File: config.mk
export PLATFORM = asap7
export DESIGN_NAME = timed_opener
export DESIGN_NICKNAME = d
export VERILOG_FILES = /design/src/rtl/opener_pkg.sv /design/src/rtl/cycle_timer.sv /design/src/rtl/timed_opener.sv
export SDC_FILE = /design/constraint.sdc
export NUM_CORES = 1
export LEC_CHECK = 0
export BUFFER_PORTS_ARGS = -buffer_cell BUFx2_ASAP7_75t_R
export CORE_MARGIN = 3
export CORE_UTILIZATION = 61
export CORNER = BC
export CTS_BUF_LIST = BUFx4_ASAP7_75t_R
export DETAILED_ROUTE_END_ITERATION = 6
export PLACE_DENSITY = 0.83
export SETUP_SLACK_MARGIN = 40.0
export SLEW_MARGIN = 20
export SYNTH_ARGS = -nofsm -noshare
export SYNTH_HDL_FRONTEND = slang
export SYNTH_SLANG_ARGS = --single-unit
export TNS_END_PERCENT = 30
File: constraint.sdc
# times in ps, capacitances in fF
create_clock -name clk -period 270 [get_ports clk]
set_input_delay 13.5 -clock clk [delete_from_list [all_inputs] [get_ports clk]]
set_output_delay 13.5 -clock clk [all_outputs]
set_load 0.5 [all_outputs]
File: src/rtl/opener_pkg.sv
// ---------------------------------------------------------------------------
// opener_pkg
// Shared definitions for the timed opener controller:
//   state_t    - FSM state type, with encodings visible on the State port
//   cnt_width  - width of the travel/idle counters for a given pair of limits
// ---------------------------------------------------------------------------
package opener_pkg;

    typedef enum logic [2:0] {
        ST_CLOSED  = 3'd0,
        ST_OPENING = 3'd1,
        ST_OPEN    = 3'd2,
        ST_CLOSING = 3'd3,
        ST_RESOLVE = 3'd4,
        ST_FAULT   = 3'd5
    } state_t;

    // Enough bits to hold max(a, b) without wrapping; never narrower than 1.
    function automatic int cnt_width(input int a, input int b);
        int m;
        m = (a > b) ? a : b;
        return (m < 1) ? 1 : $clog2(m + 1);
    endfunction

endpackage

File: src/rtl/cycle_timer.sv
// ---------------------------------------------------------------------------
// cycle_timer
// Saturating cycle counter with terminal-count flag.
//   clk    : clock
//   rst    : async active-high reset, count -> 0
//   clear  : synchronous clear, highest priority after reset
//   enable : count this cycle
//   last   : terminal value; tc is raised while enabled and count == last
//   tc     : terminal-count flag (combinational)
// tc means "this enabled cycle is the (last+1)-th counted cycle", so the
// owner can act on the edge that ends it.
// ---------------------------------------------------------------------------
module cycle_timer #(
    parameter int WIDTH = 8
) (
    input  logic             clk,
    input  logic             rst,
    input  logic             clear,
    input  logic             enable,
    input  logic [WIDTH-1:0] last,
    output logic             tc
);

    logic [WIDTH-1:0] count;

    always_ff @(posedge clk or posedge rst) begin
        if (rst) begin
            count <= '0;
        end else if (clear) begin
            count <= '0;
        end else if (enable && (count != '1)) begin
            count <= count + WIDTH'(1);
        end
    end

    assign tc = enable && (count == last);

endmodule

File: src/rtl/timed_opener.sv
// ---------------------------------------------------------------------------
// timed_opener
// Door/gate opener controller with travel timeout, idle auto-close and a
// limit on obstruction reversals.
//   clk   : clock
//   r     : async active-high reset (holds FSM in Resolve)
//   b     : push button
//   c     : fully-closed limit switch
//   o     : fully-open limit switch
//   s     : obstruction sensor
//   d     : motor down (Closing)
//   u     : motor up (Opening)
//   fault : latched fault indication
//   State : current FSM state encoding
//
// state    | meaning
// ---------+-------------------------------------------------------------
// CLOSED   | at closed limit, waiting for button
// OPENING  | motor up until open limit or travel timeout
// OPEN     | at open limit, idle timer running for auto-close
// CLOSING  | motor down; obstruction/button reverses, closed limit stops
// RESOLVE  | after reset, decide position from limit switches
// FAULT    | absorbing; left only through reset
// ---------------------------------------------------------------------------
module timed_opener
    import opener_pkg::*;
#(
    parameter int AUTO_CLOSE_CYCLES = 100,
    parameter int TRAVEL_TIMEOUT    = 200,
    parameter int MAX_REVERSALS     = 3
) (
    input  logic       clk,
    input  logic       r,
    input  logic       b,
    input  logic       c,
    input  logic       o,
    input  logic       s,
    output logic       d,
    output logic       u,
    output logic       fault,
    output logic [2:0] State
);

    localparam int CW = cnt_width(AUTO_CLOSE_CYCLES, TRAVEL_TIMEOUT);
    localparam int RW = (MAX_REVERSALS < 2) ? 1 : $clog2(MAX_REVERSALS + 1);

    localparam bit            AC_EN    = (AUTO_CLOSE_CYCLES > 0);
    localparam logic [CW-1:0] AC_LAST  = CW'(AC_EN ? AUTO_CLOSE_CYCLES - 1 : 0);
    localparam logic [CW-1:0] TR_LAST  = CW'(TRAVEL_TIMEOUT - 1);
    // A reversal taken while the count sits here would reach the limit.
    localparam logic [RW-1:0] REV_LAST = RW'(MAX_REVERSALS - 1);

    state_t          state;
    state_t          state_next;
    logic [RW-1:0]   rev_cnt;
    logic            rev_hit;
    logic            travel_en;
    logic            travel_clr;
    logic            travel_tc;
    logic            idle_en;
    logic            idle_clr;
    logic            idle_tc;
    logic            idle_done;

    // ------------------------------------------------------------------
    // Timers
    // ------------------------------------------------------------------
    // Any state change clears the travel timer, so every entry to Opening
    // or Closing (including a reversal) starts from zero.
    assign travel_en  = (state == ST_OPENING) || (state == ST_CLOSING);
    assign travel_clr = (state_next != state);

    cycle_timer #(.WIDTH(CW)) u_travel_timer (
        .clk    (clk),
        .rst    (r),
        .clear  (travel_clr),
        .enable (travel_en),
        .last   (TR_LAST),
        .tc     (travel_tc)
    );

    // Idle timer only runs in Open; any activity, or not being in Open,
    // holds it at zero so entering Open always starts a fresh count.
    assign idle_en  = (state == ST_OPEN) && !b && !s;
    assign idle_clr = (state != ST_OPEN) || b || s;

    cycle_timer #(.WIDTH(CW)) u_idle_timer (
        .clk    (clk),
        .rst    (r),
        .clear  (idle_clr),
        .enable (idle_en),
        .last   (AC_LAST),
        .tc     (idle_tc)
    );

    assign idle_done = AC_EN && idle_tc;

    // ------------------------------------------------------------------
    // Reversal counter
    // ------------------------------------------------------------------
    assign rev_hit = (rev_cnt == REV_LAST);

    always_ff @(posedge clk or posedge r) begin
        if (r) begin
            rev_cnt <= '0;
        end else if ((state == ST_CLOSING) && (state_next == ST_CLOSED)) begin
            rev_cnt <= '0;
        end else if ((state == ST_CLOSING) && (state_next == ST_OPENING)
                     && (rev_cnt != '1)) begin
            rev_cnt <= rev_cnt + RW'(1);
        end
    end

    // ------------------------------------------------------------------
    // FSM
    // ------------------------------------------------------------------
    always_ff @(posedge clk or posedge r) begin
        if (r) begin
            state <= ST_RESOLVE;
        end else begin
            state <= state_next;
        end
    end

    always_comb begin
        state_next = state;
        case (state)
            ST_RESOLVE: begin
                if (c && o) begin
                    state_next = ST_FAULT;
                end else if (c) begin
                    state_next = ST_CLOSED;
                end else if (o) begin
                    state_next = ST_OPEN;
                end else begin
                    state_next = ST_OPENING;
                end
            end
            ST_CLOSED: begin
                if (b) begin
                    state_next = ST_OPENING;
                end
            end
            ST_OPENING: begin
                if (o) begin
                    state_next = ST_OPEN;
                end else if (travel_tc) begin
                    state_next = ST_FAULT;
                end
            end
            ST_OPEN: begin
                if (b && !s) begin
                    state_next = ST_CLOSING;
                end else if (idle_done) begin
                    state_next = ST_CLOSING;
                end
            end
            ST_CLOSING: begin
                // Reversal wins over the closed limit: an obstruction seen
                // on the same edge as c must not let the door latch shut.
                if (s || b) begin
                    state_next = rev_hit ? ST_FAULT : ST_OPENING;
                end else if (c) begin
                    state_next = ST_CLOSED;
                end else if (travel_tc) begin
                    state_next = ST_FAULT;
                end
            end
            ST_FAULT: begin
                state_next = ST_FAULT;
            end
            default: begin
                state_next = ST_FAULT;
            end
        endcase

        // Both limit switches at once is physically impossible; trust nothing.
        if ((state != ST_RESOLVE) && c && o) begin
            state_next = ST_FAULT;
        end
    end

    // Moore outputs straight from the state register, so an async reset
    // into Resolve drops the motor without waiting for an edge.
    always_comb begin
        u     = 1'b0;
        d     = 1'b0;
        fault = 1'b0;
        case (state)
            ST_OPENING: u     = 1'b1;
            ST_CLOSING: d     = 1'b1;
            ST_FAULT:   fault = 1'b1;
            default: ;
        endcase
    end

    assign State = state;

endmodule

==> flow_metrics.tcl, run 1 <==
set metrics [dict create \
    dr.first_iter.drc_count 38 \
    postRouteAntennaNets 0 \
    htreeDepth 1 \
    cp_max_fo 8 \
    ioPinCount 12 \
    leakage_nw 13.4 \
    fin_crit_ps 223 \
    tightest_slew_ps 127 \
    dp.cells 215 \
    worstSetupPathType "register to register" \
    overflow 0 \
    ff2ff_setup_slack_ps 47 \
    initial_core_util_pct 65.4 \
    port_buffers 11 \
    avgSynthCellArea_um2 0.138 \
    diodes 0 \
    clock.fmax_mhz 4480 \
    place_congestion 0.549 \
    critPathMaxStageDelay_ps 64 \
    firstDrtPassIters 3 \
    synthesis.area_um2 20.2 \
    yosys_warnings 1 \
    rows 20 \
    fp.dieH_um 11.8 \
    status "finished, final reports clean" \
    drc 0 \
    coreArea_um2 30.9 \
    fin_nets 193 \
    final.period_utilization_pct 82.7 \
    yosysSeqAreaShare_pct 39.4 \
    grt_pass1_wl_um 621 \
    vdd_drop_max_mv 5.00 \
    synth_cells 147 \
    report.power.total_w 0.000154 \
    worst-endpoint-arrival_ps 248 \
    grt_setup_unrepaired "false" \
    area_delta_synth_final_pct 18.0 \
    cp-start-kind "register" \
    final_core_util_pct 77.2 \
    crit_chain "BUFx6f -> OR3x1 -> OA211x2 -> AO21x2 -> XNOR2x1 -> AND3x1" \
    cts.sinks 21 \
    power_density_mw_per_mm2 6460 \
    vias 1486 \
    clk_latency_ps 39 \
    path_clk_slew_ps 18 \
    cap_violations 0 \
    vias_per_cell 6.58 \
    grt_pass1_vias 1341 \
    hold_violations 0 \
    die_w_um 11.8 \
    cts_tree "done" \
    root_buffer "BUFx4" \
    slowest_stage "DFFASRHQNx1" \
    n_fill_cell 163 \
    grt_usage_pct 3.33 \
    setup_violations 0 \
    drt_wl_total_um 379 \
    multiInputGateArea_um2 10.9 \
    slew_headroom_pct 60.3 \
    layout.cells.non_filler 226 \
    detailedPlacementHpwl_um 286 \
    cts_buffers 3 \
    grt_max_degree 22 \
    holdWs_ps 3.99 \
    crit_required_ps 295 \
    endpoint_kind "register" \
    report.final.slew_viol_count 0 \
    drive_above_1_share_pct 31.7 \
    final-seq-area_um2 7.96 \
    skew_ps 2.57 \
    post_drt_wl_per_cell_um 1.68 \
    ys_ff_latch 21 \
    hp-class "input port to asynchronous set/reset pin" \
    setup_tns_ps 0 \
    yosys.cell_types.count 28 \
    dieArea_um2 138 \
    clock_path_buffers 2 \
]
[flip-flops by register name, summed over array words and instances, names as in the netlist]
name                  cells
u_idle_timer.count        8
u_travel_timer.count      8
State                     3
rev_cnt                   2
[cell type report]
type / instances / share of cell area (%)
multi-input cells: 103 / 45.9
flip-flops and latches: 21 / 33.4
repair buffers: 20 / 6.85
well taps: 40 / 4.89
tie cells: 21 / 3.85
inverters: 17 / 3.42
clock buffers: 4 / 1.71
[layer usage]
metal / track usage (%) / wire length [µm]
M7: 0 / 0
M6: 0 / 0
M5: 1.12 / 14
M4: 1.07 / 34
M3: 6.91 / 199
M2: 7.01 / 130
[repair_timing]
action,CTS,global route
hold buffers,1,0
setup buffers,0,6
gates resized for setup,0,1
endpoints found under the hold margin,1,0
endpoints found under the setup margin,0,8
[kinds of logic after synthesis]
family          Yosys count  synth area share (%)
simple gates             67                  32.1
compound gates           28                  15.6
buf+inv                  22                  6.27
flops                    21                  39.4
xor+xnor                  8                  6.42
other cells               1                 0.216
[worst max-delay path, delay by kind of cell, from the launching register on]
kind / cells / cell delay (ps)
buffers and inverters: 1 / 22
XOR/XNOR: 1 / 25
AND/OR/NAND/NOR: 2 / 44
flip-flops: 1 / 64
AO/OA/AOI/OAI: 2 / 52
[synth_stat cells, drive strengths merged]
| library cell | n | share of area [%] |
|---|---|---|
| AO211 | 1 | 1.2 |
| AND5 | 1 | 1.4 |
| NAND3 | 2 | 1.6 |
| DFFASRHQN | 21 | 39 |
| OAI21 | 3 | 1.7 |
| BUF | 5 | 2.3 |
| OR3 | 8 | 3.5 |
| INV | 17 | 4.0 |
| XOR2 | 3 | 2.4 |
| OA211 | 8 | 4.6 |
| OA21 | 6 | 3.0 |
| AOI21 | 5 | 2.9 |
| AND2 | 2 | 0.87 |
| NOR2 | 8 | 3.5 |
| TIEHI | 1 | 0.22 |
| XNOR2 | 5 | 4.0 |
| AND3 | 16 | 6.9 |
| OR2 | 3 | 1.3 |
| OR4 | 11 | 5.6 |
| NAND2 | 12 | 5.5 |
| AND4 | 4 | 2.0 |
| AO21 | 5 | 2.2 |
[metrics by stage]
stage	setup WS [ps]	cell area (µm²)
6_report	46.8	23.9
5_1_grt	42.1	23.9
4_1_cts	40.9	23.3
3_5_place_dp	42.8	22.8
3_3_place_gp	44.6	22.8
2_1_floorplan	56.0	21.1
[report_power, final]
group	switching [W]	total, W	internal (W)
clock	0.0000353	0.0000708	0.0000355
sequential	0	0.0000697	0.0000697
combinational	0.00000972	0.0000135	0.00000378
[cell usage in the layout, fill, tap and decap left out, drive strengths merged]
| master | instances |
|---|---|
| TIEHI | 21 |
| AND5 | 1 |
| AND4 | 4 |
| AOI21 | 5 |
| OR3 | 8 |
| OA21 | 6 |
| OA211 | 8 |
| AND3 | 16 |
| NAND3 | 2 |
| XNOR2 | 5 |
| BUF | 24 |
| OR4 | 11 |
| OAI21 | 3 |
| NOR2 | 8 |
| DFFASRHQN | 21 |
| AND2 | 2 |
| OR2 | 3 |
| NAND2 | 12 |
| INV | 17 |
| AO211 | 1 |
| XOR2 | 3 |
| AO21 | 5 |
[worst paths after layout]
| kind | start | end | depth (start not counted) |
|---|---|---|---|
| worst max-delay path | State[1] | u_travel_timer.count[2] | 6 |
| worst min-delay path | r | u_travel_timer.count[1] | 2 |
| worst max register to register | State[1] | u_travel_timer.count[2] | 6 |
| worst min register to register | rev_cnt[0] | rev_cnt[0] | 1 |
| max in group asynchronous | r | State[2] | 2 |
| min in group clk | s | State[0] | 5 |
Power figures use the tool's default switching activity.
==> run 2: changes to the inputs <==
--- a/config.mk
+++ b/config.mk
@@ -5,13 +5,14 @@
 export SDC_FILE = /design/constraint.sdc
 export NUM_CORES = 1
 export LEC_CHECK = 0
+export ABC_AREA = 1
 export BUFFER_PORTS_ARGS = -buffer_cell BUFx2_ASAP7_75t_R
 export CORE_MARGIN = 3
-export CORE_UTILIZATION = 61
+export CORE_UTILIZATION = 56
 export CORNER = BC
 export CTS_BUF_LIST = BUFx4_ASAP7_75t_R
 export DETAILED_ROUTE_END_ITERATION = 6
-export PLACE_DENSITY = 0.83
+export PLACE_DENSITY = 0.79
 export SETUP_SLACK_MARGIN = 40.0
 export SLEW_MARGIN = 20
 export SYNTH_ARGS = -nofsm -noshare
==> constraint.sdc (replaced) <==
# times in ps, capacitances in fF
create_clock -name clk -period 190 [get_ports clk]
set_input_delay 9.5 -clock clk [delete_from_list [all_inputs] [get_ports clk]]
set_output_delay 9.5 -clock clk [all_outputs]
set_load 0.5 [all_outputs]
==> run 2 against run 1 <==
- the run now ends with negative setup slack unresolved
- sequential share of layout area decreased by 9.1 points
- non-clock buffer count rose by 42
- die area grew 16%
- wire length up 23%
- clock-buffer cell count unchanged
- largest power group is now combinational logic
- via count grew 22%
- combinational power grew to 54 times the previous value
- design area increased by 38%
- sequential power rose by 120%
- flip-flop and latch count stayed put
- clock skew shrank 0.55 ps
==> flow_metrics.tcl, run 2 <==
set metrics [dict create \
    cp-start-kind "register" \
    cts.sinks 21 \
    setup_slack_ps -23.3 \
    grt_usage_pct 3.63 \
    setup_violations 10 \
    worstSetupPathType "register to register" \
    overflow 0 \
    endpoint_kind "register" \
    layout.cells.non_filler 317 \
    coreArea_um2 40.9 \
    post_drt_wl_per_cell_um 1.47 \
    synth-async-reset-ratio_pct 100 \
    clock.fmax_mhz 4690 \
    yosysMostFrequentCell "INVx1" \
    fin_crit_ps 213 \
    detailedPlacementHpwl_um 378 \
    drc 0 \
    synthesis.area_um2 24.7 \
    final.period_utilization_pct 112 \
    synth_cells 189 \
    yosysTopAreaCellShare_pct 32.2 \
    ys_ff_latch 21 \
    grt_setup_unrepaired "true" \
    final-seq-area_um2 7.96 \
    ff2ff_setup_slack_ps -23 \
    root_buffer "BUFx4" \
    r2r_start "State[2]" \
    leakage_nw 20.3 \
    vias_per_cell 5.73 \
    hp-class "input port to asynchronous set/reset pin" \
    initial_core_util_pct 60.5 \
    worst_path_dominant_cell_family "simple AND/OR/NAND/NOR gates" \
    final_cell_mix "BUFx3, INVx1, NAND2x1" \
    cts_tree "done" \
    cp_max_fo 4 \
    avgSynthCellArea_um2 0.131 \
    port_buffers 11 \
    r2r-end "rev_cnt[0]" \
    synth_flop_cell "DFFASRHQNx1" \
    yosysSeqAreaShare_pct 32.2 \
    yosys.area.top_type "DFFASRHQNx1" \
    firstDrtPassIters 2 \
    status "finished with violations" \
    n_fill_cell 183 \
    hold_violations 0 \
    crit_chain "BUFx6f -> INVx8 -> NOR2x2 -> NAND2x2 -> NOR2x1 -> INVx1 -> NAND3x1 -> NOR2x1 -> INVx1 -> NAND2x1 -> BUFx3 -> NAND3x1 -> NAND2x1" \
    slew_headroom_pct 82.6 \
    yosys_warnings 1 \
    dp_worst_setup_slack_ps -18.8 \
    tightest_slew_ps 55.6 \
    vdd_drop_max_mv 12.0 \
    slowest_stage "DFFASRHQNx1" \
    postRouteAntennaNets 0 \
    drive_above_1_share_pct 38.7 \
    critPathMaxStageDelay_ps 43 \
    drt_wl_total_um 466 \
    synth_common_cells "INVx1, NAND2x1, DFFASRHQNx1, NOR2x1, XOR2x2" \
    cts_buffers 3 \
    ioPinCount 12 \
    grt_pass1_vias 1872 \
    dieArea_um2 160 \
    multiInputGateArea_um2 14.9 \
    fp.dieH_um 12.6 \
    area_delta_synth_final_pct 32.7 \
    vias 1816 \
    die_w_um 12.6 \
    crit_required_ps 215 \
    grt_pass1_wl_um 785 \
    violations "negative setup slack" \
    path_buf_inv 5 \
    power_density_mw_per_mm2 29900 \
    htreeDepth 1 \
    fin_nets 278 \
    place_congestion 0.533 \
    path_clk_slew_ps 17 \
    worst-r2r-cell-count 13 \
    yosys.cell_types.count 26 \
    skew_ps 2.02 \
    clock_path_buffers 2 \
    report.final.slew_viol_count 0 \
    worst-endpoint-arrival_ps 239 \
    grt_max_degree 14 \
    dr.first_iter.drc_count 30 \
    cap_violations 0 \
    rows 23 \
    synth.area.top_cells "DFFASRHQNx1, NAND2x1, XOR2x2" \
    final_common_cell "BUFx3" \
    diodes 0 \
    dp.cells 301 \
    clk_latency_ps 39 \
]
## run 2: changes by cell type after synthesis, sizes merged, moves of 7 or more
cell,previous run,this run
INV,17,34
NAND2,12,27
NOR2,8,22
OR4,11,0
AND3,16,7
NOR3,0,9
XOR2,3,12
AND2,2,10
NAND3,2,10
OR3,8,0
OA211,8,1
## run 2: per-layer routing
layer | vias to the layer above | GRT usage, % | wire length, µm
M4 | 10 | 1.03 | 35
M2 | 996 | 7.47 | 175
M6 | 0 | 0 | 0
M7 | - | 0 | 0
M3 | 79 | 7.69 | 241
M1 | 731 | - | -
M5 | 0 | 1.30 | 13
## run 2: cells by family (layout without fill, tap and decap cells)
| logic type | count (synthesis) | after routing | synth area share (%) |
|---|---|---|---|
| buf+inv | 38 | 100 | 9.25 |
| compound gates | 30 | 30 | 12.9 |
| other cells | 1 | 21 | 0.177 |
| simple gates | 87 | 87 | 37.7 |
| xor+xnor | 12 | 12 | 7.78 |
| flops | 21 | 21 | 32.2 |
## run 2: worst max path at each step
stage | startpoint | to | cells after the start
floorplan | State[2] | rev_cnt[0] | 12
global placement | State[0] | rev_cnt[1] | 12
detailed placement | State[0] | rev_cnt[0] | 12
CTS | State[2] | rev_cnt[0] | 13
global route | State[2] | rev_cnt[1] | 13
finish | State[2] | rev_cnt[0] | 13
## run 2: area by class of cell
cell class | count | area share (%)
repair buffers | 62 | 17.1
well taps | 46 | 4.09
clock buffers | 4 | 1.24
inverters | 34 | 5.24
tie cells | 21 | 2.80
flip-flops and latches | 21 | 24.2
multi-input cells | 129 | 45.2
## run 2: tightest hold or removal path: cells and delay by family
| family | cells | cell delay (ps) |
|---|---|---|
| buf+inv | 4 | 57 |
## run 2: through the flow
step	utilization, %	power (W)	area [µm²]	hold WS (ps)	setup TNS, ps
after floorplan	-	0.000629	25.6	24.6	-131
after global placement	75.1	0.000782	30.7	20.8	-104
after detailed placement	75.1	0.000793	30.7	21.6	-138
after CTS	79.9	0.000969	32.7	3.91	-131
after global routing	80.3	0.00102	32.8	4.73	-223
final	80.3	0.000983	32.8	4.63	-170
## run 2: timing repair
action | in CTS | in global routing
pin swaps | 16 | 7
setup buffers | 9 | 1
endpoints found under the setup margin | 27 | 27
gates resized for setup | 15 | 1
hold buffers | 2 | 0
endpoints found under the hold margin | 8 | 0
## run 2: power by group
group / switching [W] / total (W) / internal (W)
registers: 0.0000134 / 0.000151 / 0.000138
logic: 0.000409 / 0.000732 / 0.000322
clock network: 0.0000496 / 0.000100 / 0.0000504
total: 0.000472 / 0.000983 / 0.000511
